==> src/rtl/stepper_pkg.sv <==
// Shared definitions for the stepper drive: FSM state encoding, direction
// constants and the full-step coil phase table.
package stepper_pkg;

    typedef enum logic [1:0] {
        sIDLE  = 2'b00,
        sACCEL = 2'b01,
        sRUN   = 2'b10,
        sDECEL = 2'b11
    } state_e;

    localparam logic FW = 1'b1;
    localparam logic BW = 1'b0;

    // Coil pattern {B_n, A_n, B, A} for phase index 0..3.
    function automatic logic [3:0] phase_lut(input logic [1:0] idx);
        logic [3:0] pat;
        unique case (idx)
            2'd0:    pat = 4'b0011;
            2'd1:    pat = 4'b0110;
            2'd2:    pat = 4'b1100;
            default: pat = 4'b1001;
        endcase
        return pat;
    endfunction

endpackage

==> src/rtl/stepper_drive_if.sv <==
// Command/status bundle between the direction/enable controller (master)
// and the stepper drive (slave).
//   dir   : requested direction, FW=1 / BW=0
//   en    : motion request, level-sensitive
//   step  : one-cycle pulse per step taken
//   phase : coil drive {B_n, A_n, B, A}
//   pos   : signed position count
//   busy  : drive not idle
interface stepper_drive_if #(
    parameter int unsigned POS_W = 16
);
    logic             dir;
    logic             en;
    logic             step;
    logic [3:0]       phase;
    logic [POS_W-1:0] pos;
    logic             busy;

    modport master (output dir, en, input step, phase, pos, busy);
    modport slave  (input dir, en, output step, phase, pos, busy);
endinterface

==> src/rtl/stepper_phase_seq.sv <==
// Phase index and position tracking. Each taken step advances the phase
// index (mod 4) and the position counter (mod 2^POS_W) in the latched
// direction.
//   clk_i, rst_ni : clock, async active-low reset
//   step_take_i   : a step is taken on this edge
//   dir_l_i       : latched direction for the current move
//   phase_o       : unmasked coil pattern for the current index
//   pos_o         : position count
module stepper_phase_seq
    import stepper_pkg::*;
#(
    parameter int unsigned POS_W = 16
) (
    input  logic             clk_i,
    input  logic             rst_ni,
    input  logic             step_take_i,
    input  logic             dir_l_i,
    output logic [3:0]       phase_o,
    output logic [POS_W-1:0] pos_o
);

    logic [1:0]       idx_q, idx_d;
    logic [POS_W-1:0] pos_q, pos_d;

    always_comb begin
        idx_d = idx_q;
        pos_d = pos_q;
        if (step_take_i) begin
            if (dir_l_i == FW) begin
                idx_d = idx_q + 2'd1;
                pos_d = pos_q + POS_W'(1);
            end else begin
                idx_d = idx_q - 2'd1;
                pos_d = pos_q - POS_W'(1);
            end
        end
    end

    always_ff @(posedge clk_i or negedge rst_ni) begin
        if (!rst_ni) begin
            idx_q <= 2'd0;
            pos_q <= '0;
        end else begin
            idx_q <= idx_d;
            pos_q <= pos_d;
        end
    end

    assign phase_o = phase_lut(idx_q);
    assign pos_o   = pos_q;

endmodule

==> src/rtl/stepper_drive.sv <==
// Full-step stepper driver with a linear period ramp. Accelerates from
// DIV_MAX to DIV_MIN on start, decelerates back to DIV_MAX on stop and
// always comes to rest before taking a new direction.
//   CLK  : system clock
//   RSTn : async active-low reset
//   bus  : slave side of stepper_drive_if (dir/en in; step/phase/pos/busy out)
module stepper_drive
    import stepper_pkg::*;
#(
    parameter int unsigned DIV_W     = 16,
    parameter int unsigned DIV_MAX   = 8,
    parameter int unsigned DIV_MIN   = 4,
    parameter int unsigned RAMP_STEP = 2,
    parameter int unsigned POS_W     = 16,
    parameter bit          HOLD      = 1'b1
) (
    input  logic            CLK,
    input  logic            RSTn,
    stepper_drive_if.slave  bus
);

    localparam logic [DIV_W:0]   MaxW  = (DIV_W+1)'(DIV_MAX);
    localparam logic [DIV_W:0]   MinW  = (DIV_W+1)'(DIV_MIN);
    localparam logic [DIV_W:0]   RampW = (DIV_W+1)'(RAMP_STEP);
    localparam logic [DIV_W-1:0] PerMax = DIV_W'(DIV_MAX);

    state_e           state_q, state_d;
    logic [DIV_W-1:0] period_q, period_d;
    logic [DIV_W-1:0] timer_q, timer_d;
    logic             dir_l_q, dir_l_d;
    logic             step_q;
    logic             busy_q;
    logic             step_take;
    logic [DIV_W-1:0] period_new;
    logic [DIV_W:0]   per_ext, acc_ext, dec_ext;
    logic             hold_req;
    logic [3:0]       seq_phase;
    logic [POS_W-1:0] seq_pos;

    // Saturating ramp arithmetic, one bit wider than the period so the
    // intermediate sum/difference cannot wrap.
    always_comb begin
        per_ext = {1'b0, period_q};
        acc_ext = (per_ext < MinW + RampW) ? MinW : per_ext - RampW;
        dec_ext = (per_ext + RampW > MaxW) ? MaxW : per_ext + RampW;
    end

    // Keep moving in the latched direction.
    assign hold_req = bus.en && (bus.dir == dir_l_q);

    always_comb begin
        state_d    = state_q;
        period_d   = period_q;
        timer_d    = timer_q;
        dir_l_d    = dir_l_q;
        step_take  = 1'b0;
        period_new = period_q;

        if (state_q == sIDLE) begin
            if (bus.en) begin
                dir_l_d  = bus.dir;
                period_d = PerMax;
                timer_d  = PerMax - DIV_W'(1);
                state_d  = sACCEL;
            end
        end else begin
            step_take = (timer_q == '0);

            // Period rule of the current state applies even if the state
            // changes on this same edge.
            unique case (state_q)
                sACCEL:  period_new = acc_ext[DIV_W-1:0];
                sDECEL:  period_new = dec_ext[DIV_W-1:0];
                default: period_new = period_q;
            endcase

            if (step_take) begin
                period_d = period_new;
                timer_d  = period_new - DIV_W'(1);
                if (state_q == sACCEL && period_new == MinW[DIV_W-1:0]) begin
                    state_d = sRUN;
                end
                if (state_q == sDECEL && period_new == PerMax) begin
                    state_d = sIDLE;
                end
            end else begin
                timer_d = timer_q - DIV_W'(1);
            end

            // A stop/resume request overrides the ramp-end transition.
            if (state_q != sDECEL && !hold_req) begin
                state_d = sDECEL;
            end else if (state_q == sDECEL && hold_req) begin
                state_d = sACCEL;
            end
        end
    end

    always_ff @(posedge CLK or negedge RSTn) begin
        if (!RSTn) begin
            state_q  <= sIDLE;
            period_q <= PerMax;
            timer_q  <= '0;
            dir_l_q  <= FW;
            step_q   <= 1'b0;
            busy_q   <= 1'b0;
        end else begin
            state_q  <= state_d;
            period_q <= period_d;
            timer_q  <= timer_d;
            dir_l_q  <= dir_l_d;
            step_q   <= step_take;
            busy_q   <= (state_d != sIDLE);
        end
    end

    stepper_phase_seq #(
        .POS_W (POS_W)
    ) u_phase_seq (
        .clk_i       (CLK),
        .rst_ni      (RSTn),
        .step_take_i (step_take),
        .dir_l_i     (dir_l_q),
        .phase_o     (seq_phase),
        .pos_o       (seq_pos)
    );

    assign bus.step  = step_q;
    assign bus.busy  = busy_q;
    assign bus.pos   = seq_pos;
    assign bus.phase = (HOLD || state_q != sIDLE) ? seq_phase : 4'b0000;

endmodule
==> src/flat_wrapper.sv <==
// flat-port wrapper written by rule: the top's interface ports become plain ports
module stepper_drive_flat import stepper_pkg::*;
#(
    parameter int unsigned DIV_W     = 16,
    parameter int unsigned DIV_MAX   = 8,
    parameter int unsigned DIV_MIN   = 4,
    parameter int unsigned RAMP_STEP = 2,
    parameter int unsigned POS_W     = 16,
    parameter bit          HOLD      = 1'b1
)
  (CLK, RSTn, bus_dir, bus_en, bus_step, bus_phase, bus_pos, bus_busy);
  stepper_drive_if #(.POS_W(POS_W)) bus_i ();
  input  logic CLK;
  input  logic RSTn;
  input wire logic [$bits(bus_i.dir)-1:0] bus_dir;
  input wire logic [$bits(bus_i.en)-1:0] bus_en;
  output wire logic [$bits(bus_i.step)-1:0] bus_step;
  output wire logic [$bits(bus_i.phase)-1:0] bus_phase;
  output wire logic [$bits(bus_i.pos)-1:0] bus_pos;
  output wire logic [$bits(bus_i.busy)-1:0] bus_busy;
  assign bus_i.dir = bus_dir;
  assign bus_i.en = bus_en;
  assign bus_step = bus_i.step;
  assign bus_phase = bus_i.phase;
  assign bus_pos = bus_i.pos;
  assign bus_busy = bus_i.busy;
  stepper_drive #(.DIV_W(DIV_W), .DIV_MAX(DIV_MAX), .DIV_MIN(DIV_MIN), .RAMP_STEP(RAMP_STEP), .POS_W(POS_W), .HOLD(HOLD)) u_core (.CLK(CLK), .RSTn(RSTn), .bus(bus_i));
endmodule
==> config.mk <==
export PLATFORM = asap7
export DESIGN_NAME = stepper_drive_flat
export DESIGN_NICKNAME = d
export VERILOG_FILES = /design/src/rtl/stepper_pkg.sv /design/src/rtl/stepper_drive_if.sv /design/src/rtl/stepper_phase_seq.sv /design/src/rtl/stepper_drive.sv /design/src/flat_wrapper.sv
export SDC_FILE = /design/constraint.sdc
export NUM_CORES = 1
export LEC_CHECK = 0
export ABC_AREA = 1
export BUFFER_PORTS_ARGS = -buffer_cell BUFx2_ASAP7_75t_R
export CORE_MARGIN = 1
export CORE_UTILIZATION = 27
export CORNER = TC
export CTS_CLUSTER_SIZE = 40
export DETAILED_ROUTE_END_ITERATION = 8
export PLACE_DENSITY = 0.44
export REMOVE_ABC_BUFFERS = 1
export SLEW_MARGIN = 20
export SYNTH_ARGS = -nofsm -noshare
export SYNTH_HDL_FRONTEND = slang
export SYNTH_SLANG_ARGS = --single-unit
==> constraint.sdc <==
# times in ps, capacitances in fF
create_clock -name CLK -period 660 [get_ports CLK]
set_clock_uncertainty 15 [all_clocks]
set_input_delay 99 -clock CLK [delete_from_list [all_inputs] [get_ports CLK]]
set_output_delay 99 -clock CLK [all_outputs]
set_load 1 [all_outputs]
==> results of run 1 <==
-- registers in the layout (all words and copies together), names as in the netlist --
signal	flops
u_core.u_phase_seq.idx_q	2
u_core.u_phase_seq.pos_o	16
u_core.state_q	2
u_core.bus.step	1
u_core.dir_l_q	1
u_core.period_q	16
u_core.timer_q	16
u_core.bus.busy	1
-- power groups by stage --
stage | combinational, mW | clock (mW) | sequential [mW]
4_1_cts | 0.0529 | 0.0587 | 0.0700
5_1_grt | 0.0560 | 0.0613 | 0.0700
3_3_place_gp | 0.0530 | 0 | 0.0724
3_5_place_dp | 0.0527 | 0 | 0.0724
2_1_floorplan | 0.0425 | 0 | 0.0721
6_report | 0.0525 | 0.0566 | 0.0700
-- metrics by stage --
step                      instance area (um2)  setup TNS [ps]  hold slack, ps
after floorplan                         62.52          -223.6           45.58
after global placement                  67.90               0           49.61
after detailed placement                67.90               0           49.50
after CTS                               68.79               0           43.01
after global routing                    68.79               0           42.22
final                                   68.79               0           41.92
-- worst min path at each step --
| stage | startpoint | to | slack [ps] | cells after the start |
|---|---|---|---|---|
| after global routing | RSTn | u_core.timer_q[4] | 42 | 1 |
| after floorplan | u_core.timer_q[6] | u_core.timer_q[6] | 46 | 1 |
| after CTS | RSTn | u_core.timer_q[7] | 43 | 1 |
| after detailed placement | u_core.timer_q[6] | u_core.timer_q[6] | 49 | 1 |
| after global placement | u_core.timer_q[6] | u_core.timer_q[6] | 50 | 1 |
| final | RSTn | u_core.timer_q[4] | 42 | 1 |
-- cell usage after synthesis --
cell type	n	area [um2]
NOR2x1	55	4.811
AO22x2	1	0.1458
AO221x1	1	0.1458
XNOR2x2	6	0.9623
NOR3x1	3	0.4811
AND3x1	12	1.050
NOR2x2	2	0.2916
AOI22x1	5	0.7290
AND4x1	9	0.9185
AO22x1	8	1.050
BUFx2	15	1.094
INVx1	80	3.499
NAND2x1	31	2.712
BUFx6f	2	0.2916
INVx3	1	0.07290
NAND2x2	1	0.1458
XOR2x1	2	0.3499
AND5x1	1	0.1166
NOR3x2	1	0.2916
OAI22x1	14	2.041
FAx1	7	1.429
OA21x2	14	1.429
OA22x2	1	0.1458
TIEHIx1	1	0.04374
XOR2x2	25	4.010
AO21x1	30	2.624
OR3x1	10	0.8748
AND2x2	18	1.575
DFFASRHQNx1	55	20.85
NAND3x2	1	0.2916
BUFx3	2	0.1750
OAI21x1	33	3.849
NAND3x1	5	0.8019
AOI21x1	19	2.216
OR4x1	2	0.2041
-- per-layer routing --
metal  up-vias  track usage, %  part of all wire, %
M1        1600               -                    -
M2        2497           13.75                   45
M3         125           11.07                   49
M4          23           1.115                  4.1
M5           0           1.221                  1.9
M6           0               0                    0
M7           -               0                    0
-- cell type report --
type	instances	area share (%)
flip-flops and latches	55	30.31
multi-input cells	317	51.89
tie cells	55	3.497
inverters	81	5.193
clock buffers	6	1.039
clock inverters	2	0.2543
well taps	110	4.663
repair buffers	29	3.158
-- cells by family (layout without fill, tap and decap cells) --
group / after synthesis / in the layout
compound gates: 126 / 126
xor+xnor: 33 / 33
fa+ha+maj: 7 / 7
buf+inv: 100 / 118
flops: 55 / 55
other cells: 1 / 55
simple gates: 151 / 151
-- critical path, stage by stage, from the launching register on --
cell	delay (ps)
DFFASRHQNx1	63
INVx1	17
BUFx3	40
FAx1	33
INVx1	24
FAx1	39
AOI21x1	23
FAx1	25
INVx1	19
FAx1	24
INVx1	19
FAx1	33
INVx1	21
FAx1	24
INVx1	21
NOR2x1	13
AO221x1	29
NAND2x1	12
OA21x2	25
XOR2x2	31
AO21x1	17
==> run_results.csv, run 1 <==
group,metric,value,unit
yosys,synth-xor-area-share,8.623,%
placement,place_ws,74.03,ps
cells_and_area,finalNetCount,555,
clocking,clk_latency,62,ps
pwr,irDropWorstVdd,0.8722,mV
drt,wl,1.337,mm
cells_and_area,drive_gt1_share,19.82,%
clocking,post_cts.repair.setup_buffers,0,
drt,wl_m2,598,um
drt,vias,4245,
sta,hold_viol,0,
clocking,cts_resized,0,
drt,via_per_inst,6.481,
drt,post-route-drc-count,0,
sta,slew_headroom,40.78,%
sta,fin_crit_sh,88.53,%
critical_path,end_kind,"flip-flop",
critical_path,rrSetupSlack,76,ps
critical_path,crit_type,"flip-flop to flip-flop",
flow_run,drv_cap,0,
cells_and_area,fin_cells,655,
yosys,syn_inst,473,
outcome,status,"complete, no violations",
yosys,syn_area,61.72,um2
drt,first_pass_iters,3,
placement,place.gp.congestion,0.5290,
floorplanning,start_util,27.59,%
grt,grt_pass1_vias,3998,
sta,period_minus_slack,584.3,ps
critical_path,critPathLaunch,"u_core.dir_l_q",
critical_path,r2r-start,"u_core.dir_l_q",
cells_and_area,layout_commonest_cell,"INVx1",
floorplanning,core.rowCount,55,
placement,dp_cells,647,
yosys,synthAdderAreaFrac,2.315,%
critical_path,path_max_fanout,13,
critical_path,r2r_cells,20,
floorplanning,core_area,223.7,um2
pwr,power_switching,0.07437,mW
clocking,clk_pin_slew,31,ps
clocking,clk_path_buf_depth,2,
sta,fmax,1712,MHz
pwr,p_seq_share,39.1,%
pwr,p_sw_share,41.53,%
yosys,synth_comb_area_leader,"simple AND/OR/NAND/NOR gates",
sta,setup_viol,0,
yosys,synth_cell_types,35,
cells_and_area,area_growth,11.46,%
yosys,synth.avg_cell_area,0.1305,um2
critical_path,required,692,ps
placement,numPortBuffers,25,
grt,grt_max_degree,31,
critical_path,critPathArrivalTime,617,ps
floorplanning,chipHeight,17.12,um
pwr,clockPowerShare,31.6,%
drt,post_drt_wl_per_cell,2.041,um
drt,drtIter0Drc,98,
pwr,power,0.1791,mW
cells_and_area,regArea,20.85,um2
sta,rsz0062_at_grt,"false",
cells_and_area,multi_input_area,35.69,um2
critical_path,r2r-end,"u_core.u_phase_seq.pos_o[14]",
sta,worst_slack,75.72,ps
drt,wl_m3,657,um
cells_and_area,layout_common_cells,"INVx1, NOR2x1, DFFASRHQNx1, TIEHIx1, OAI21x1",
sta,slew_viol_final,0,
clocking,htree_levels,2,
sta,tightest_slew,189.5,ps
cells_and_area,antenna_cells,0,
clocking,clock-root-buffer,"BUFx4",
critical_path,crit_end,"u_core.u_phase_seq.pos_o[14]",
yosys,synth-seq-area-share,33.78,%
pwr,power_leakage,59.28,nW
placement,dp.final_hpwl,1.005,mm
min_path,hold_class,"input port to asynchronous set/reset pin",
grt,grt_use_total,5.579,%
grt,grt_first_pass_wirelength,2.111,mm
pwr,p_comb_share,29.3,%
yosys,yosysWarnings,1,
floorplanning,die_area,293.0,um2
clocking,cts_tree,"done",
clocking,cts_buffers,5,
critical_path,cp-start-kind,"flip-flop",
cells_and_area,fillers,1085,
yosys,synth_compound_gate_area_share,23.29,%
cells_and_area,post-route-util,30.75,%
floorplanning,die_x,17.12,um
yosys,ys_ff_latch,55,
clocking,cts.sinks,55,
grt,gr-total-overflow,0,
pwr,p_per_area,2603,nW/um2
floorplanning,io_pins,26,
pwr,internal_power,0.1046,mW
drt,antenna_left,0,
drt,m4_length,55,um
yosys,synthSimpleGateAreaFrac,23.60,%
clocking,ctsHoldBuffers,0,
Note: power is estimated with default switching activity, not from simulation.
==> run 2: changes to the inputs <==
- CTS_BUF_LIST: unset -> BUFx4_ASAP7_75t_R
==> run 2 against run 1 <==
Critical path depth did not move. Sequential cell count did not move. Register-to-register slack barely moved. Largest cell class unchanged. Global-route usage did not move. Combinational power barely moved. Final area fell by 0.21%. Core utilization fell by 0.065 points. Hold slack barely moved. Sequential power barely moved.
==> run_results.csv, run 2 (synthesis gave the netlist of run 1 again) <==
group,metric,value,unit
outcome,status,"complete, no violations",
critical_path,required,692,ps
sta,slew_viol_final,0,
placement,numPortBuffers,25,
cells_and_area,layout_commonest_cell,"INVx1",
critical_path,crit_type,"flip-flop to flip-flop",
placement,place.gp.congestion,0.5290,
drt,m4_length,55,um
clocking,clk_path_buf_depth,2,
cells_and_area,regArea,20.85,um2
critical_path,worstPathCellList,"INVx1 > BUFx3 > FAx1 > INVx1 > FAx1 > AOI21x1 > FAx1 > INVx1 > FAx1 > INVx1 > FAx1 > INVx1 > FAx1 > INVx1 > NOR2x1 > AO221x1 > NAND2x1 > OA21x2 > XOR2x2 > AO21x1",
pwr,irDropWorstVdd,0.8721,mV
sta,tightest_slew,189.5,ps
critical_path,worst_path_max_delay_cell,"DFFASRHQNx1",
sta,rsz0062_at_grt,"false",
critical_path,slowest_delay,63,ps
floorplanning,die_area,293.0,um2
clocking,clock-root-buffer,"BUFx4",
clocking,cts_resized,0,
floorplanning,chipHeight,17.12,um
critical_path,path_depth,20,
drt,wl_m3,657,um
sta,period_minus_slack,584.1,ps
clocking,clk_latency,62,ps
floorplanning,core_area,223.7,um2
clocking,cts_tree,"done",
cells_and_area,drive_gt1_share,19.82,%
cells_and_area,layout_common_cells,"INVx1, NOR2x1, DFFASRHQNx1, TIEHIx1, OAI21x1",
clocking,clk_pin_slew,31,ps
pwr,power_leakage,59.02,nW
floorplanning,die_x,17.12,um
flow_run,drv_cap,0,
cells_and_area,antenna_cells,0,
placement,placed_area,67.90,um2
drt,antenna_left,0,
drt,post_drt_wl_per_cell,2.041,um
sta,tns,0,ps
clocking,ctsHoldBuffers,0,
drt,wl_m2,598,um
placement,dp.final_hpwl,1.005,mm
cells_and_area,area_growth,11.22,%
clocking,post_cts.repair.setup_buffers,0,
cells_and_area,final_cell_area,68.64,um2
grt,grt_pass1_vias,3998,
critical_path,path_max_fanout,13,
sta,hold_viol,0,
cells_and_area,multi_input_area,35.69,um2
grt,grt_use_total,5.579,%
grt,grt_max_degree,31,
cells_and_area,fin_cells,655,
floorplanning,io_pins,26,
cells_and_area,fillers,1084,
cells_and_area,finalNetCount,555,
critical_path,critPathArrivalTime,617,ps
sta,setup_viol,0,
critical_path,cp_top_family,"adder cells",
critical_path,end_kind,"flip-flop",
drt,first_pass_iters,3,
clocking,htree_levels,2,
grt,gr-total-overflow,0,
clocking,cts_buffers,5,
sta,fin_crit_sh,88.51,%
grt,grt_first_pass_wirelength,2.111,mm
drt,via_per_inst,6.481,
min_path,hold_class,"input port to asynchronous set/reset pin",
critical_path,cp-start-kind,"flip-flop",
placement,dp_cells,647,
critical_path,cp_num_buf_inv,7,
sta,fmax,1712,MHz
sta,slew_headroom,40.78,%
floorplanning,core.rowCount,55,
drt,vias,4245,
drt,drtIter0Drc,98,
critical_path,r2r_cells,20,
pwr,p_per_area,2523,nW/um2
floorplanning,start_util,27.59,%
drt,wl,1.337,mm
drt,post-route-drc-count,0,
clocking,cts.sinks,55,
==> run 2: final cells by class <==
cell class	instances	share of cell area (%)
clock buffer	5	0.7434
timing repair buffer	29	3.165
inverter	81	5.204
tap	110	4.673
multi-input combinational	317	52.00
sequential	55	30.37
clock inverter	3	0.3398
tie	55	3.505
==> run 2: report_power, final <==
group,internal (mW),leakage [nW],switching [mW]
logic,0.0147,48.8,0.0377
registers,0.0680,9.34,0.00193
clock network,0.0159,0.853,0.0348
==> run 2: final timing paths <==
path                                                end  slack, ps               from
setup / recovery           u_core.u_phase_seq.pos_o[14]         76     u_core.dir_l_q
hold / removal                        u_core.timer_q[4]         42               RSTn
setup reg to reg           u_core.u_phase_seq.pos_o[14]         76     u_core.dir_l_q
hold reg to reg                       u_core.timer_q[6]         49  u_core.timer_q[6]
max in group asynchronous                u_core.dir_l_q        458               RSTn
min in group CLK                      u_core.timer_q[6]         49  u_core.timer_q[6]
==> run 2: through the flow <==
step                power (mW)  setup WS (ps)  hold WS (ps)  util [%]
floorplan               0.1146         -83.71         45.58         -
global placement        0.1254          82.39         49.61     30.35
detailed placement      0.1251          74.03         49.50     30.35
CTS                     0.1756          71.98         43.01     30.68
global route            0.1814          47.17         42.31     30.68
finish                  0.1732          75.86         41.88     30.68
==> run 2: per-layer routing <==
layer	share of wire (%)	track usage [%]
M7	0	0
M6	0	0
M5	1.9	1.221
M4	4.1	1.115
M2	45	13.75
M3	49	11.07
